===== src/rtl/seq_bin_to_bcd.sv =====
`default_nettype none
// ============================================================================
//  Module   : seq_bin_to_bcd
//  Purpose  : Multi-channel sequential binary-to-BCD converter. A single
//             shift-and-add-3 (double-dabble) engine converts one bit per
//             clock and walks the channels one after another. Results are
//             published to bcd_out_o/ovf_o all at once, together with done_o.
//  Revision : 1.0 - initial release
// ----------------------------------------------------------------------------
//  Ports
//    clk_i      : system clock, rising edge
//    rst_ni     : asynchronous active-low reset
//    start_i    : conversion request, accepted only while idle
//    bin_in_i   : N_CH packed binary channels, channel 0 in the LSBs
//    busy_o     : high while a conversion is in progress
//    done_o     : one-cycle pulse when bcd_out_o/ovf_o are updated
//    bcd_out_o  : packed BCD, channel c digit d at [(c*DIGITS+d)*4 +: 4]
//    ovf_o      : per-channel flag, value exceeds 10^DIGITS-1 (saturated)
// ----------------------------------------------------------------------------
//  Build option
//    LEAD_ZERO_BLANK_EN : when defined, leading zero digits (never the ones
//                         digit, never a saturated result) are stored as 4'hF.
// ============================================================================
module seq_bin_to_bcd #(
  parameter int BIN_W  = 8,
  parameter int DIGITS = 3,
  parameter int N_CH   = 2
) (
  input  logic                       clk_i,
  input  logic                       rst_ni,
  input  logic                       start_i,
  input  logic [N_CH*BIN_W-1:0]      bin_in_i,
  output logic                       busy_o,
  output logic                       done_o,
  output logic [N_CH*DIGITS*4-1:0]   bcd_out_o,
  output logic [N_CH-1:0]            ovf_o
);

  localparam int SCR_W = DIGITS * 4;
  localparam int CNT_W = $clog2(BIN_W);
  localparam int CH_W  = (N_CH > 1) ? $clog2(N_CH) : 1;

  localparam logic [CNT_W-1:0] C_BITCNT_INIT = CNT_W'(BIN_W - 1);
  localparam logic [CH_W-1:0]  C_LAST_CH     = CH_W'(N_CH - 1);

  typedef enum logic [1:0] {
    S_IDLE  = 2'd0,
    S_LOAD  = 2'd1,
    S_SHIFT = 2'd2,
    S_STORE = 2'd3
  } state_e;

  state_e                    state_q, state_d;
  logic [N_CH*BIN_W-1:0]     shadow_q, shadow_d;
  logic [CH_W-1:0]           ch_q, ch_d;
  logic [BIN_W-1:0]          shreg_q, shreg_d;
  logic [SCR_W-1:0]          scratch_q, scratch_d;
  logic [CNT_W-1:0]          bitcnt_q, bitcnt_d;
  logic                      ovf_bit_q, ovf_bit_d;
  logic [SCR_W-1:0]          res_q [N_CH];
  logic [SCR_W-1:0]          res_d [N_CH];
  logic [N_CH-1:0]           res_ovf_q, res_ovf_d;
  logic [N_CH*SCR_W-1:0]     bcd_out_q, bcd_out_d;
  logic [N_CH-1:0]           ovf_q, ovf_d;
  logic                      done_q, done_d;

  logic [BIN_W-1:0]          ch_bin_w [N_CH];
  logic [SCR_W-1:0]          scr_adj_w;
  logic [SCR_W-1:0]          store_val_w;

  // Channel view of the captured inputs.
  for (genvar c = 0; c < N_CH; c++) begin : g_ch_unpack
    assign ch_bin_w[c] = shadow_q[c*BIN_W +: BIN_W];
  end

  // Add-3 correction applied to every scratch digit before the shift.
  always_comb begin
    scr_adj_w = scratch_q;
    for (int d = 0; d < DIGITS; d++) begin
      if (scratch_q[d*4 +: 4] >= 4'd5) begin
        scr_adj_w[d*4 +: 4] = scratch_q[d*4 +: 4] + 4'd3;
      end
    end
  end

`ifdef LEAD_ZERO_BLANK_EN
  // Replace zeros above the most significant nonzero digit with the blank code.
  function automatic logic [SCR_W-1:0] blank_lead(input logic [SCR_W-1:0] v);
    logic [SCR_W-1:0] r;
    logic             lead;
    r    = v;
    lead = 1'b1;
    for (int d = DIGITS - 1; d >= 1; d--) begin
      if (lead && (v[d*4 +: 4] == 4'h0)) begin
        r[d*4 +: 4] = 4'hF;
      end else begin
        lead = 1'b0;
      end
    end
    return r;
  endfunction
`endif

  always_comb begin
    store_val_w = scratch_q;
    if (ovf_bit_q) begin
      store_val_w = {DIGITS{4'h9}};
    end else begin
`ifdef LEAD_ZERO_BLANK_EN
      store_val_w = blank_lead(scratch_q);
`else
      store_val_w = scratch_q;
`endif
    end
  end

  // Next-state and datapath control.
  always_comb begin
    state_d   = state_q;
    shadow_d  = shadow_q;
    ch_d      = ch_q;
    shreg_d   = shreg_q;
    scratch_d = scratch_q;
    bitcnt_d  = bitcnt_q;
    ovf_bit_d = ovf_bit_q;
    res_d     = res_q;
    res_ovf_d = res_ovf_q;
    bcd_out_d = bcd_out_q;
    ovf_d     = ovf_q;
    done_d    = 1'b0;

    case (state_q)
      S_IDLE: begin
        if (start_i) begin
          shadow_d = bin_in_i;
          ch_d     = '0;
          state_d  = S_LOAD;
        end
      end

      S_LOAD: begin
        shreg_d   = ch_bin_w[ch_q];
        scratch_d = '0;
        ovf_bit_d = 1'b0;
        bitcnt_d  = C_BITCNT_INIT;
        state_d   = S_SHIFT;
      end

      S_SHIFT: begin
        // {scratch, shreg} shifted left by one; the bit dropped off the top
        // digit means the value needs more digits than are available.
        scratch_d = {scr_adj_w[SCR_W-2:0], shreg_q[BIN_W-1]};
        shreg_d   = {shreg_q[BIN_W-2:0], 1'b0};
        if (scr_adj_w[SCR_W-1]) begin
          ovf_bit_d = 1'b1;
        end
        if (bitcnt_q == '0) begin
          state_d = S_STORE;
        end else begin
          bitcnt_d = bitcnt_q - 1'b1;
        end
      end

      S_STORE: begin
        res_d[ch_q]     = store_val_w;
        res_ovf_d[ch_q] = ovf_bit_q;
        if (ch_q == C_LAST_CH) begin
          // Publish every channel together, including the one stored now.
          for (int c = 0; c < N_CH; c++) begin
            bcd_out_d[c*SCR_W +: SCR_W] = res_d[c];
          end
          ovf_d   = res_ovf_d;
          done_d  = 1'b1;
          state_d = S_IDLE;
        end else begin
          ch_d    = ch_q + 1'b1;
          state_d = S_LOAD;
        end
      end

      default: begin
        state_d = S_IDLE;
      end
    endcase
  end

  always_ff @(posedge clk_i or negedge rst_ni) begin
    if (!rst_ni) begin
      state_q   <= S_IDLE;
      shadow_q  <= '0;
      ch_q      <= '0;
      shreg_q   <= '0;
      scratch_q <= '0;
      bitcnt_q  <= '0;
      ovf_bit_q <= 1'b0;
      res_q     <= '{default: '0};
      res_ovf_q <= '0;
      bcd_out_q <= '0;
      ovf_q     <= '0;
      done_q    <= 1'b0;
    end else begin
      state_q   <= state_d;
      shadow_q  <= shadow_d;
      ch_q      <= ch_d;
      shreg_q   <= shreg_d;
      scratch_q <= scratch_d;
      bitcnt_q  <= bitcnt_d;
      ovf_bit_q <= ovf_bit_d;
      res_q     <= res_d;
      res_ovf_q <= res_ovf_d;
      bcd_out_q <= bcd_out_d;
      ovf_q     <= ovf_d;
      done_q    <= done_d;
    end
  end

  assign busy_o    = (state_q != S_IDLE);
  assign done_o    = done_q;
  assign bcd_out_o = bcd_out_q;
  assign ovf_o     = ovf_q;

endmodule
`default_nettype wire


===== config.mk =====
export PLATFORM = ihp-sg13g2
export DESIGN_NAME = seq_bin_to_bcd
export DESIGN_NICKNAME = d
export VERILOG_FILES = /design/src/rtl/seq_bin_to_bcd.sv
export SDC_FILE = /design/constraint.sdc
export NUM_CORES = 1
export LEC_CHECK = 0
export CORE_MARGIN = 25
export CORE_UTILIZATION = 45
export CTS_CLUSTER_DIAMETER = 40
export DETAILED_ROUTE_END_ITERATION = 12
export DONT_BUFFER_PORTS = 1
export PLACE_DENSITY_LB_ADDON = 0.08
export SLEW_MARGIN = 20
export SYNTH_ARGS = -nofsm -noshare
export SYNTH_HDL_FRONTEND = slang
export SYNTH_SLANG_ARGS = --single-unit

===== constraint.sdc =====
create_clock -name clk_i -period 0.8 [get_ports clk_i]
set_input_delay 0.16 -clock clk_i [delete_from_list [all_inputs] [get_ports clk_i]]
set_output_delay 0.16 -clock clk_i [all_outputs]
set_load 0.05 [all_outputs]

[Word-level counts from Yosys, hierarchy flattened]
Cells that the tools add are included.
Operators by class
  $add $sub $neg: 5
  magnitude comparators: 7
  equal/unequal tests: 7
  multiplexer cells: 28
  bitwise operators: 1
  reduce and logical (&&, ||, !) cells: 13
Operators by type and width (number)
  24-bit bitwise mux: 1
  12-bit two-way mux: 2
  8-bit two-way mux: 3
  12-bit one-hot mux with 2 select lines: 1
  8-bit one-hot mux with 2 select lines: 1
  4-bit by 2-bit adder with 4-bit output, second input constant: 3
  12-bit demux with 1-bit select: 1
  4-bit by 3-bit >= comparator with 1-bit output, second input constant: 3
  4-bit two-way mux: 3
  2-bit AND reduction: 6
  2-bit != test, second input constant: 4
  2-bit one-hot mux with 4 select lines: 1
  1-bit two-way mux: 7
  3-bit one-hot mux with 2 select lines: 1
  2-bit nonzero test: 3
  2-bit == test, second input constant: 2
  2-bit two-way mux: 2
  1-bit one-hot mux with 2 select lines: 2
  3-bit logical NOT: 1
  3-bit two-way mux: 1
  3-bit by 1-bit subtractor with 3-bit output, second input constant: 1
  2-bit bitwise mux: 1
  2-bit by 1-bit == test with 1-bit output, second input constant: 1
  2-bit >= comparator, second input constant: 1
  other kinds (8): 9
Storage, ports and cells
  register bits: 96
  input bits: 19
  logic and storage cells: 74

[Logic depth before layout (Yosys ltp)]
Gate-level depths: netlist (run 1).
  word-level depth: 6
  mapped depth: 7

[Least setup slack after synthesis (run 1)]
Ideal clock, no wire load.
  path type: flip-flop to flip-flop
  start point: register state_q[0]
  end point: register res_q[20] (netlist name)
  arrival: 725 ps
  path slack: -47 ps
  cell stages (with the launch flop): 8
  period minus slack after synthesis: 847 ps
  cells stage by stage: dfrbpq_1 buf_8 nand2_2 nand2b_1 buf_4 buf_4 nor3_1 a21oi_1
Between the ends
  word-level cells in the longest chain between the ends: 1
Ends and longest elaborated chain
  from (decl): RTL line 53  | state_e state_q, state_d;
  from (signal assigned): RTL line 202  | state_q <= state_d;
  2-bit == test: RTL line 132  | case (state_q)
  to (signal assigned): RTL line 209  | res_q <= res_d;
  to (decl): RTL line 60  | logic [SCR_W-1:0] res_q [N_CH];
No other way between the ends.
A chain may end at the register's enable or synchronous reset.

[Final worst setup path (run 1)]
  start point: register state_q[0]
  end point: register bcd_out_q[12], in the netlist bcd_out_o[12]
Between the ends
  word-level cells in the longest chain between the ends: 2
Ends and longest elaborated chain
  2-bit == test: RTL line 132
  2-bit AND reduction (no source line)
  to (signal assigned): RTL line 211  | bcd_out_q <= bcd_out_d;
  to (decl): RTL line 63  | logic [N_CH*SCR_W-1:0] bcd_out_q, bcd_out_d;
No other way between the ends.

==> results of run 1 <==
-- worst max-delay path by stage --
stage                                      start                   endpoint  slack, ps  cells past startpoint
after floorplan           state_q[0]$_DFFE_PN0P_      res_q[20]$_DFFE_PN0P_        -10                      7
after detailed placement        ch_q$_DFFE_PN0P_  bcd_out_o[16]$_DFFE_PN0P_       -130                      5
final                     state_q[0]$_DFFE_PN0P_  bcd_out_o[12]$_DFFE_PN0P_       -240                      7
after global placement          ch_q$_DFFE_PN0P_  bcd_out_o[15]$_DFFE_PN0P_       -130                      5
after global routing      state_q[0]$_DFFE_PN0P_                     busy_o       -310                      5
after CTS                 state_q[0]$_DFFE_PN0P_                     busy_o       -240                      5
-- registers in the layout (all words and copies together) (netlist names) --
| name | cells |
|---|---|
| bcd_out_o | 24 |
| bitcnt_q | 3 |
| ch_q | 1 |
| done_o | 1 |
| ovf_bit_q | 1 |
| ovf_o | 2 |
| res_ovf_q | 1 |
| res_q | 12 |
| scratch_q | 12 |
| shadow_q | 16 |
| shreg_q | 8 |
| state_q | 2 |
-- cells by family after synthesis --
family	after synthesis	share of synthesized area, %
flops	83	58.9
simple gates	72	9.01
xor+xnor	4	0.841
mux	39	10.2
compound gates	99	14.0
buf+inv	58	7.07
-- critical path, cell delays in order (launching register included) --
cell,delay (ps)
dfrbpq_2,200
buf_2,80
buf_8,70
nand3_1,140
buf_8,140
or2_2,190
nor2_2,80
a21oi_2,30
-- cells in the final DEF, fill, tap and decap left out, drive strengths merged --
master | netlist | routed
nor2b | 1 | 1
a21oi | 25 | 25
or2 | 3 | 3
o21ai | 47 | 47
xor2 | 3 | 3
a22oi | 17 | 17
dfrbpq | 83 | 83
nand2 | 15 | 15
dlygate4sd3 | 0 | 17
nand2b | 14 | 14
buf | 29 | 144
inv | 29 | 42
mux2 | 39 | 39
nor2 | 20 | 20
a21o | 10 | 10
nand3 | 8 | 8
nor3 | 9 | 9
and2 | 2 | 2
xnor2 | 1 | 1
-- cell type report --
cell class | count | area [µm²] | share of cell area, %
Clock buffer | 17 | 392 | 4.00
Clock inverter | 13 | 70.8 | 0.722
Inverter | 29 | 189 | 1.93
Multi-Input combinational cell | 214 | 2490 | 25.4
Sequential cell | 83 | 4120 | 42.0
Timing Repair Buffer | 144 | 2540 | 25.9
-- through the flow --
step	util (%)	hold WS [ps]
floorplan	-	239
detailed placement	49.8	246
global placement	49.8	244
CTS	60.4	-39.8
global route	65.7	-53.6
finish	65.7	-63.7
-- timing repair --
item,4_1_cts,5_1_grt
pin swaps,13,18
gates cloned,0,0
hold endpoints to repair,48,47
resized for setup,118,63
setup endpoints to repair,107,111
setup buffers,25,27
-- where the power goes --
group          switching [mW]  internal (mW)
clock network            1.13           1.56
registers               0.859           8.15
logic                    3.37           4.54
-- routing by layer --
metal / vias to the layer above / share of wire, % / track usage, %
Metal4: 0 / 1.6 / 0
Metal2: 1339 / 57 / 14.4
Metal5: - / 0 / 0
Metal1: 1559 / - / -
Metal3: 48 / 42 / 8.18
==> reports/results.tsv, run 1 <==
metric	value	unit
status	finished, violations left	
failed_checks	negative hold slack, max-fanout violations, negative setup slack	
timing.setup.tns	-14120	ps
ios	47	
taps	0	
avgSynthCellArea	19.5	µm²
place_ws	-132	ps
hold_buffers	17	
synth_top_area_share	58.9	%
grt_max_degree	84	
cp.required	1030	ps
yosysMostFrequentCell	dfrbpq_1	
worstHoldPathType	in -> async	
maxSlewHeadroom	92.3	%
synth_common_cells	dfrbpq_1 (83), o21ai_1 (47), mux2_1 (39)	
holdWs	-63.7	ps
power.leakage	424	nW
post-route-min-period	1040	ps
final_cell_count_no_fill	500	
gp_congestion	0.468	
dp.cells	411	
grt_usage	5.47	%
hold_violations	83	
yosys_warnings	1	
route.metal3.wl	5.26	mm
die_height	174	µm
synth_area_leaders	dfrbpq_1 (59%), mux2_1 (10%), o21ai_1 (6.2%), a21oi_1 (3.3%), a22oi_1 (2.7%)	
synth_cell_types	24	
syn2layout_area_growth	41.9	%
endpoint_kind	flop	
tritoncts	done	
layout_setup_ws	-244	ps
yosysSeqAreaShare	58.9	%
cts_buffers	17	
nFillCells	678	
tightest_slew	194	ps
syn-cell-area	6910	µm²
rsz0062_at_grt	yes	
rows	32	
drv_fanout	1	
r2r-end	bcd_out_o[12]$_DFFE_PN0P_	
placed_area	7430	µm²
clkSlewWorstSetupHoldPaths	40	ps
ir_drop	32.0	mV
synth-main-ff-cell	dfrbpq_1	
final_max_slew_viol_count	0	
drive_gt1_share	31.8	%
fmax	0.958	GHz
drc	0	
final_nets	508	
path_class	reg -> reg	
finalInstanceArea	9800	µm²
die_w	174	µm
ff2ff_setup_slack	-240	ps
drt_iter0_drc	181	
fin_crit_sh	131	%
powerDensity	2000	nW/µm²
drv_cap	0	
clk_latency	340	ps
syn-num-nets	374	
fin_skew	14.7	ps
drt_pass1_iterations	4	
setup_violations	83	
antenna_left	0	
antenna_cells	0	
root_buffer	buf_4	
yosys.area.top_type	dfrbpq_1	
grt_pass1_vias	2950	
wl	12.7	mm
wl_per_cell	25.4	µm
htreeDepth	4	
cts_sinks	83	
rr_worst_depth	7	
vias	2946	
total_power	19.6	mW
start_util	46.3	%
cp_max_fo	6	
ys_ff_latch	83	
grt_pass1_wl	19.3	mm
wl_metal2	7.21	mm
dr_wl_metal4	208	µm
clock_path_buffers	2	
antenna_found_initial	0	
hpwl	8.25	mm
portBuffers	0	
core	14900	µm²
critPathLaunchType	flop	
worstPathArrival	1270	ps
gr-total-overflow	0	
timing.rr.start	state_q[0]$_DFFE_PN0P_	
die-area	30200	µm²
vias_per_cell	5.89	
synthCells	355	
Note: power is estimated with default switching activity, not from simulation.
==> inputs of run 2 (changes only) <==
- HOLD_SLACK_MARGIN: not set -> 0.06
==> run 2 against run 1 <==
The run still ends with negative hold slack, max-fanout violations, negative setup slack unresolved. First-iteration DRC count grew 2.8%. Die area is the same. Final cell count is the same. Via count shrank 0.68%. Clock power is essentially flat. Design area is the same. Setup slack lost 7.4 ps. Hold slack gained 2.4 ps. Sequential power is essentially flat. Global-route usage is essentially flat. Utilization is the same. Combinational power is essentially flat.
==> reports/results.tsv, run 2 (same netlist as run 1, synthesis figures left out) <==
metric	value	unit
hpwl	8.25	mm
rows	32	
grt_usage	5.47	%
grt_pass1_wl	19.3	mm
fin_skew	11.1	ps
portBuffers	0	
drt_pass1_iterations	4	
tightest_slew	190	ps
r2r-end	bcd_out_o[12]$_DFFE_PN0P_	
gp_congestion	0.468	
p_sw	5.34	mW
switching_share	27.3	%
critical-path-slowest-cell	dfrbpq_2	
p_seq_share	46.0	%
die_height	174	µm
final_max_slew_viol_count	0	
taps	0	
cts_sinks	83	
wl	12.7	mm
die_w	174	µm
critPathLaunchType	flop	
cp.required	1020	ps
setup_violations	83	
layout_setup_ws	-252	ps
hold_violations	83	
antenna_left	0	
cts_buffers	17	
drv_fanout	1	
final_cell_mix	buf_8 (65), dfrbpq_1 (54), buf_1 (51), o21ai_1 (47)	
final_nets	508	
slowest_delay	200	ps
drive_gt1_share	31.8	%
rr_worst_depth	7	
fin_crit_sh	131	%
clkSlewWorstSetupHoldPaths	40	ps
worstHoldPathType	in -> async	
root_buffer	buf_4	
grt_pass1_vias	2950	
endpoint_kind	flop	
clk_latency	340	ps
placed_area	7430	µm²
p_int	14.2	mW
drt_iter0_drc	186	
ff2ff_setup_slack	-250	ps
wl_per_cell	25.4	µm
hold_buffers	17	
ios	47	
clock_path_buffers	2	
tritoncts	done	
fmax	0.951	GHz
vias	2926	
antenna_found_initial	0	
start_util	46.3	%
largest_reg_flops	24	
combPwrFrac	40.3	%
total_power	19.6	mW
worstPathArrival	1270	ps
die-area	30200	µm²
cp_max_fo	6	
crit_top_cell	buf_8	
layout_commonest_cell	buf_8	
fin_util	65.7	%
holdWs	-61.3	ps
status	finished, violations left	
maxSlewHeadroom	92.4	%
failed_checks	negative hold slack, max-fanout violations, negative setup slack	
htreeDepth	4	
vias_per_cell	5.85	
pwr-share-clk	13.7	%
rsz0062_at_grt	yes	
powerDensity	2000	nW/µm²
power.leakage	424	nW
drv_cap	0	
grt_max_degree	84	
timing.rr.start	state_q[0]$_DFFE_PN0P_	
drc	0	
ir_drop	31.8	mV
gr-total-overflow	0	
path_class	reg -> reg	
post-route-min-period	1050	ps
antenna_cells	0	
finalInstanceArea	9800	µm²
syn2layout_area_growth	41.9	%
crit_chain	buf_2 > buf_8 > nand3_1 > buf_8 > or2_2 > nor2_2 > a21oi_2	
core	14900	µm²
==> run 2: cell counts in the layout (fill, tap and decap cells not counted) <==
Identical to the previous run, type by type.
==> run 2: power groups by stage <==
stage          combinational, mW  clock (mW)  sequential, mW
2_1_floorplan               3.04           0            9.43
3_5_place_dp                5.20           0            8.90
4_1_cts                     6.75        2.75            9.01
6_report                    7.90        2.68            9.01
5_1_grt                     8.48        2.91            9.15
3_3_place_gp                5.15           0            8.86
==> run 2: worst max-delay path by stage <==
stage | slack, ps | depth (start not counted) | startpoint | end
floorplan | -10 | 7 | state_q[0]$_DFFE_PN0P_ | res_q[20]$_DFFE_PN0P_
global placement | -130 | 5 | ch_q$_DFFE_PN0P_ | bcd_out_o[15]$_DFFE_PN0P_
detailed placement | -130 | 5 | ch_q$_DFFE_PN0P_ | bcd_out_o[16]$_DFFE_PN0P_
CTS | -240 | 5 | state_q[0]$_DFFE_PN0P_ | busy_o
global route | -310 | 5 | state_q[0]$_DFFE_PN0P_ | busy_o
finish | -250 | 7 | state_q[0]$_DFFE_PN0P_ | bcd_out_o[12]$_DFFE_PN0P_
==> run 2: timing repair <==
item                                   CTS  global route
resized for setup                      118            63
setup endpoints to repair              107           111
pin swaps                               13            17
setup buffers                           25            27
endpoints found under the hold margin  101            83
==> run 2: per-layer routing <==
metal	track usage [%]	up-vias	routed length [µm]
Metal5	0	-	0
Metal3	8.16	47	5280
Metal4	0	0	305
Metal1	-	1559	-
Metal2	14.4	1320	7100
==> run 2: cell type report <==
| type | instances | area (µm²) |
|---|---|---|
| Clock buffer | 17 | 392 |
| Clock inverter | 13 | 70.8 |
| Sequential cell | 83 | 4120 |
| Fill cell | 678 | 5120 |
| Inverter | 29 | 189 |
| Timing Repair Buffer | 144 | 2540 |
| Multi-Input combinational cell | 214 | 2490 |
==> run 2: critical path: cells and delay by family, from the launching register on <==
| kind | cells | cell delay, ps |
|---|---|---|
| AO/OA/AOI/OAI | 1 | 30 |
| buffers and inverters | 3 | 290 |
| flip-flops | 1 | 200 |
| AND/OR/NAND/NOR | 3 | 420 |
==> run 2: through the flow <==
stage | std cells | setup TNS, ps | worst slack [ps]
6_report | 500 | -14360 | -252
5_1_grt | 500 | -19460 | -306
4_1_cts | 475 | -11440 | -237
3_5_place_dp | 411 | -5170 | -132
3_3_place_gp | 411 | -4810 | -129
2_1_floorplan | 355 | -48.5 | -12.2
==> inputs of run 3 (changes only) <==
--- a/config.mk
+++ b/config.mk
@@ -7,10 +7,10 @@
 export LEC_CHECK = 0
 export CORE_MARGIN = 25
-export CORE_UTILIZATION = 45
+export CORE_UTILIZATION = 49
 export CTS_CLUSTER_DIAMETER = 40
 export DETAILED_ROUTE_END_ITERATION = 12
 export DONT_BUFFER_PORTS = 1
 export HOLD_SLACK_MARGIN = 0.06
-export PLACE_DENSITY_LB_ADDON = 0.08
+export PLACE_DENSITY = 0.8
 export SLEW_MARGIN = 20
 export SYNTH_ARGS = -nofsm -noshare
==> constraint.sdc (replaced) <==
create_clock -name clk_i -period 0.8 [get_ports clk_i]
set_input_delay 0.04 -clock clk_i [delete_from_list [all_inputs] [get_ports clk_i]]
set_output_delay 0.04 -clock clk_i [all_outputs]
set_load 0.05 [all_outputs]
==> run 3 against run 2 <==
The run still ends with negative hold slack, max-fanout violations, negative setup slack unresolved. Utilization down 1.7 points. Sequential share of layout area grew 4.0 points. Register-to-register slack improved by 130 ps. Setup slack improved by 130 ps. Final cell count shrank 5.0%. Fmax rose by 14%. Sequential cell count stayed put. Clock-buffer cell count unchanged. Critical path depth stayed put.
==> reports/results.tsv, run 3 (same netlist as run 1, synthesis figures left out) <==
metric	value	unit
multi_input_area	2460	µm²
final_cell_count_no_fill	475	
cp.required	1020	ps
cts_buffers	17	
wl	12.5	mm
start_util	49.9	%
die_height	169	µm
dp.cells	413	
die-area	28500	µm²
gr-total-overflow	0	
drc	0	
ios	47	
final_nets	483	
grt_pass1_wl	19.3	mm
grt_usage	5.81	%
hold_violations	83	
failed_checks	negative hold slack, max-fanout violations, negative setup slack	
hold_buffers	17	
worstPathArrival	1140	ps
antenna_cells	0	
setup_violations	73	
core	13800	µm²
register_area	4070	µm²
endpoint_kind	flop	
hpwl	8.48	mm
nFillCells	610	
drt_pass1_iterations	4	
vias_per_cell	6.07	
post-route-min-period	921	ps
fmax	1.09	GHz
fin_util	64.0	%
tritoncts	done	
taps	0	
portBuffers	0	
rows	31	
cp_max_fo	8	
grt_pass1_vias	2987	
antenna_found_initial	0	
ff2ff_setup_slack	-120	ps
grt_max_degree	84	
cts_sinks	83	
status	finished, violations left	
largest_reg_flops	24	
final_max_slew_viol_count	0	
htreeDepth	4	
powerDensity	2040	nW/µm²
layout_setup_ws	-121	ps
fin_skew	3.29	ps
path_class	reg -> reg	
drt_iter0_drc	175	
clk_latency	330	ps
layout_commonest_cell	dfrbpq_1	
die_w	169	µm
gp_congestion	0.523	
rr_worst_depth	7	
ir_drop	26.5	mV
fin_crit_sh	115	%
timing.setup.tns	-4930	ps
place_ws	-94.7	ps
wl_per_cell	26.3	µm
critPathLaunchType	flop	
drv_fanout	1	
rsz0062_at_grt	yes	
drv_cap	0	
tightest_slew	221	ps
worstHoldPathType	in -> async	
vias	2885	
timing.rr.start	state_q[0]$_DFFE_PN0P_	
maxSlewHeadroom	91.2	%
power.leakage	399	nW
clkSlewWorstSetupHoldPaths	40	ps
drive_gt1_share	26.3	%
antenna_left	0	
holdWs	-188	ps
root_buffer	buf_4	
r2r-end	shreg_q[4]$_DFFE_PN0P_	
final_cell_mix	dfrbpq_1 (80), o21ai_1 (47), buf_2 (41), mux2_1 (39), inv_1 (36)	
clock_path_buffers	2	
syn2layout_area_growth	28.1	%
==> run 3: cell count changes in the layout (fill, tap and decap cells not counted), moves of 3 or more <==
cell,change
a21oi_1,+4
inv_1,-3
buf_8,-30
a21oi_2,-4
buf_2,+31
dfrbpq_2,-26
dfrbpq_1,+26
buf_16,-7
buf_1,-19
==> run 3: metrics by stage <==
stage          total power [mW]  cell area (µm²)
6_report                   18.1             8850
4_1_cts                    17.2             8390
5_1_grt                    19.0             8850
3_3_place_gp               13.8             7390
3_5_place_dp               14.0             7390
2_1_floorplan              12.5             6930
==> run 3: repair_timing <==
item                                    in CTS  in global routing
setup buffers                               12                  6
gates resized for setup                     31                 81
endpoints found under the hold margin      100                 83
endpoints found under the setup margin      82                103
pin swaps                                   17                 14
==> run 3: area by class of cell <==
type / instances / area share [%]
timing repair buffer: 119 / 18.8
clock buffer: 17 / 4.43
inverter: 29 / 2.23
clock inverter: 13 / 0.800
sequential: 83 / 46.0
multi-input combinational: 214 / 27.8
==> run 3: critical path, cell delays in order, from the launching register on <==
cell and delay, ps:
dfrbpq_2 220, buf_2 100, buf_8 90, buf_16 80, buf_8 70, o21ai_1 100
a21oi_1 50, a21o_1 110
==> run 3: worst max-delay path by stage <==
stage / from / slack (ps) / depth (start not counted) / to
floorplan: state_q[0]$_DFFE_PN0P_ / -10 / 7 / res_q[20]$_DFFE_PN0P_
global placement: state_q[0]$_DFFE_PN0P_ / -40 / 5 / bcd_out_o[20]$_DFFE_PN0P_
detailed placement: state_q[1]$_DFFE_PN0P_ / -90 / 6 / scratch_q[7]$_DFFE_PN0P_
CTS: state_q[0]$_DFFE_PN0P_ / -100 / 4 / busy_o
global route: state_q[0]$_DFFE_PN0P_ / -170 / 7 / shreg_q[4]$_DFFE_PN0P_
finish: state_q[0]$_DFFE_PN0P_ / -120 / 7 / shreg_q[4]$_DFFE_PN0P_
==> run 3: report_power, final <==
group,total (mW),internal [mW],switching [mW]
clock network,2.66,1.56,1.10
registers,8.88,8.06,0.814
logic,6.55,3.29,3.26
==> run 3: per-layer routing <==
| layer | routed length (µm) | vias up | GRT usage [%] | part of all wire [%] |
|---|---|---|---|---|
| Metal5 | 0 | - | 0 | 0 |
| Metal4 | 215 | 0 | 0 | 1.7 |
| Metal2 | 7020 | 1327 | 15.3 | 56 |
| Metal3 | 5240 | 53 | 8.70 | 42 |
| Metal1 | - | 1505 | - | - |
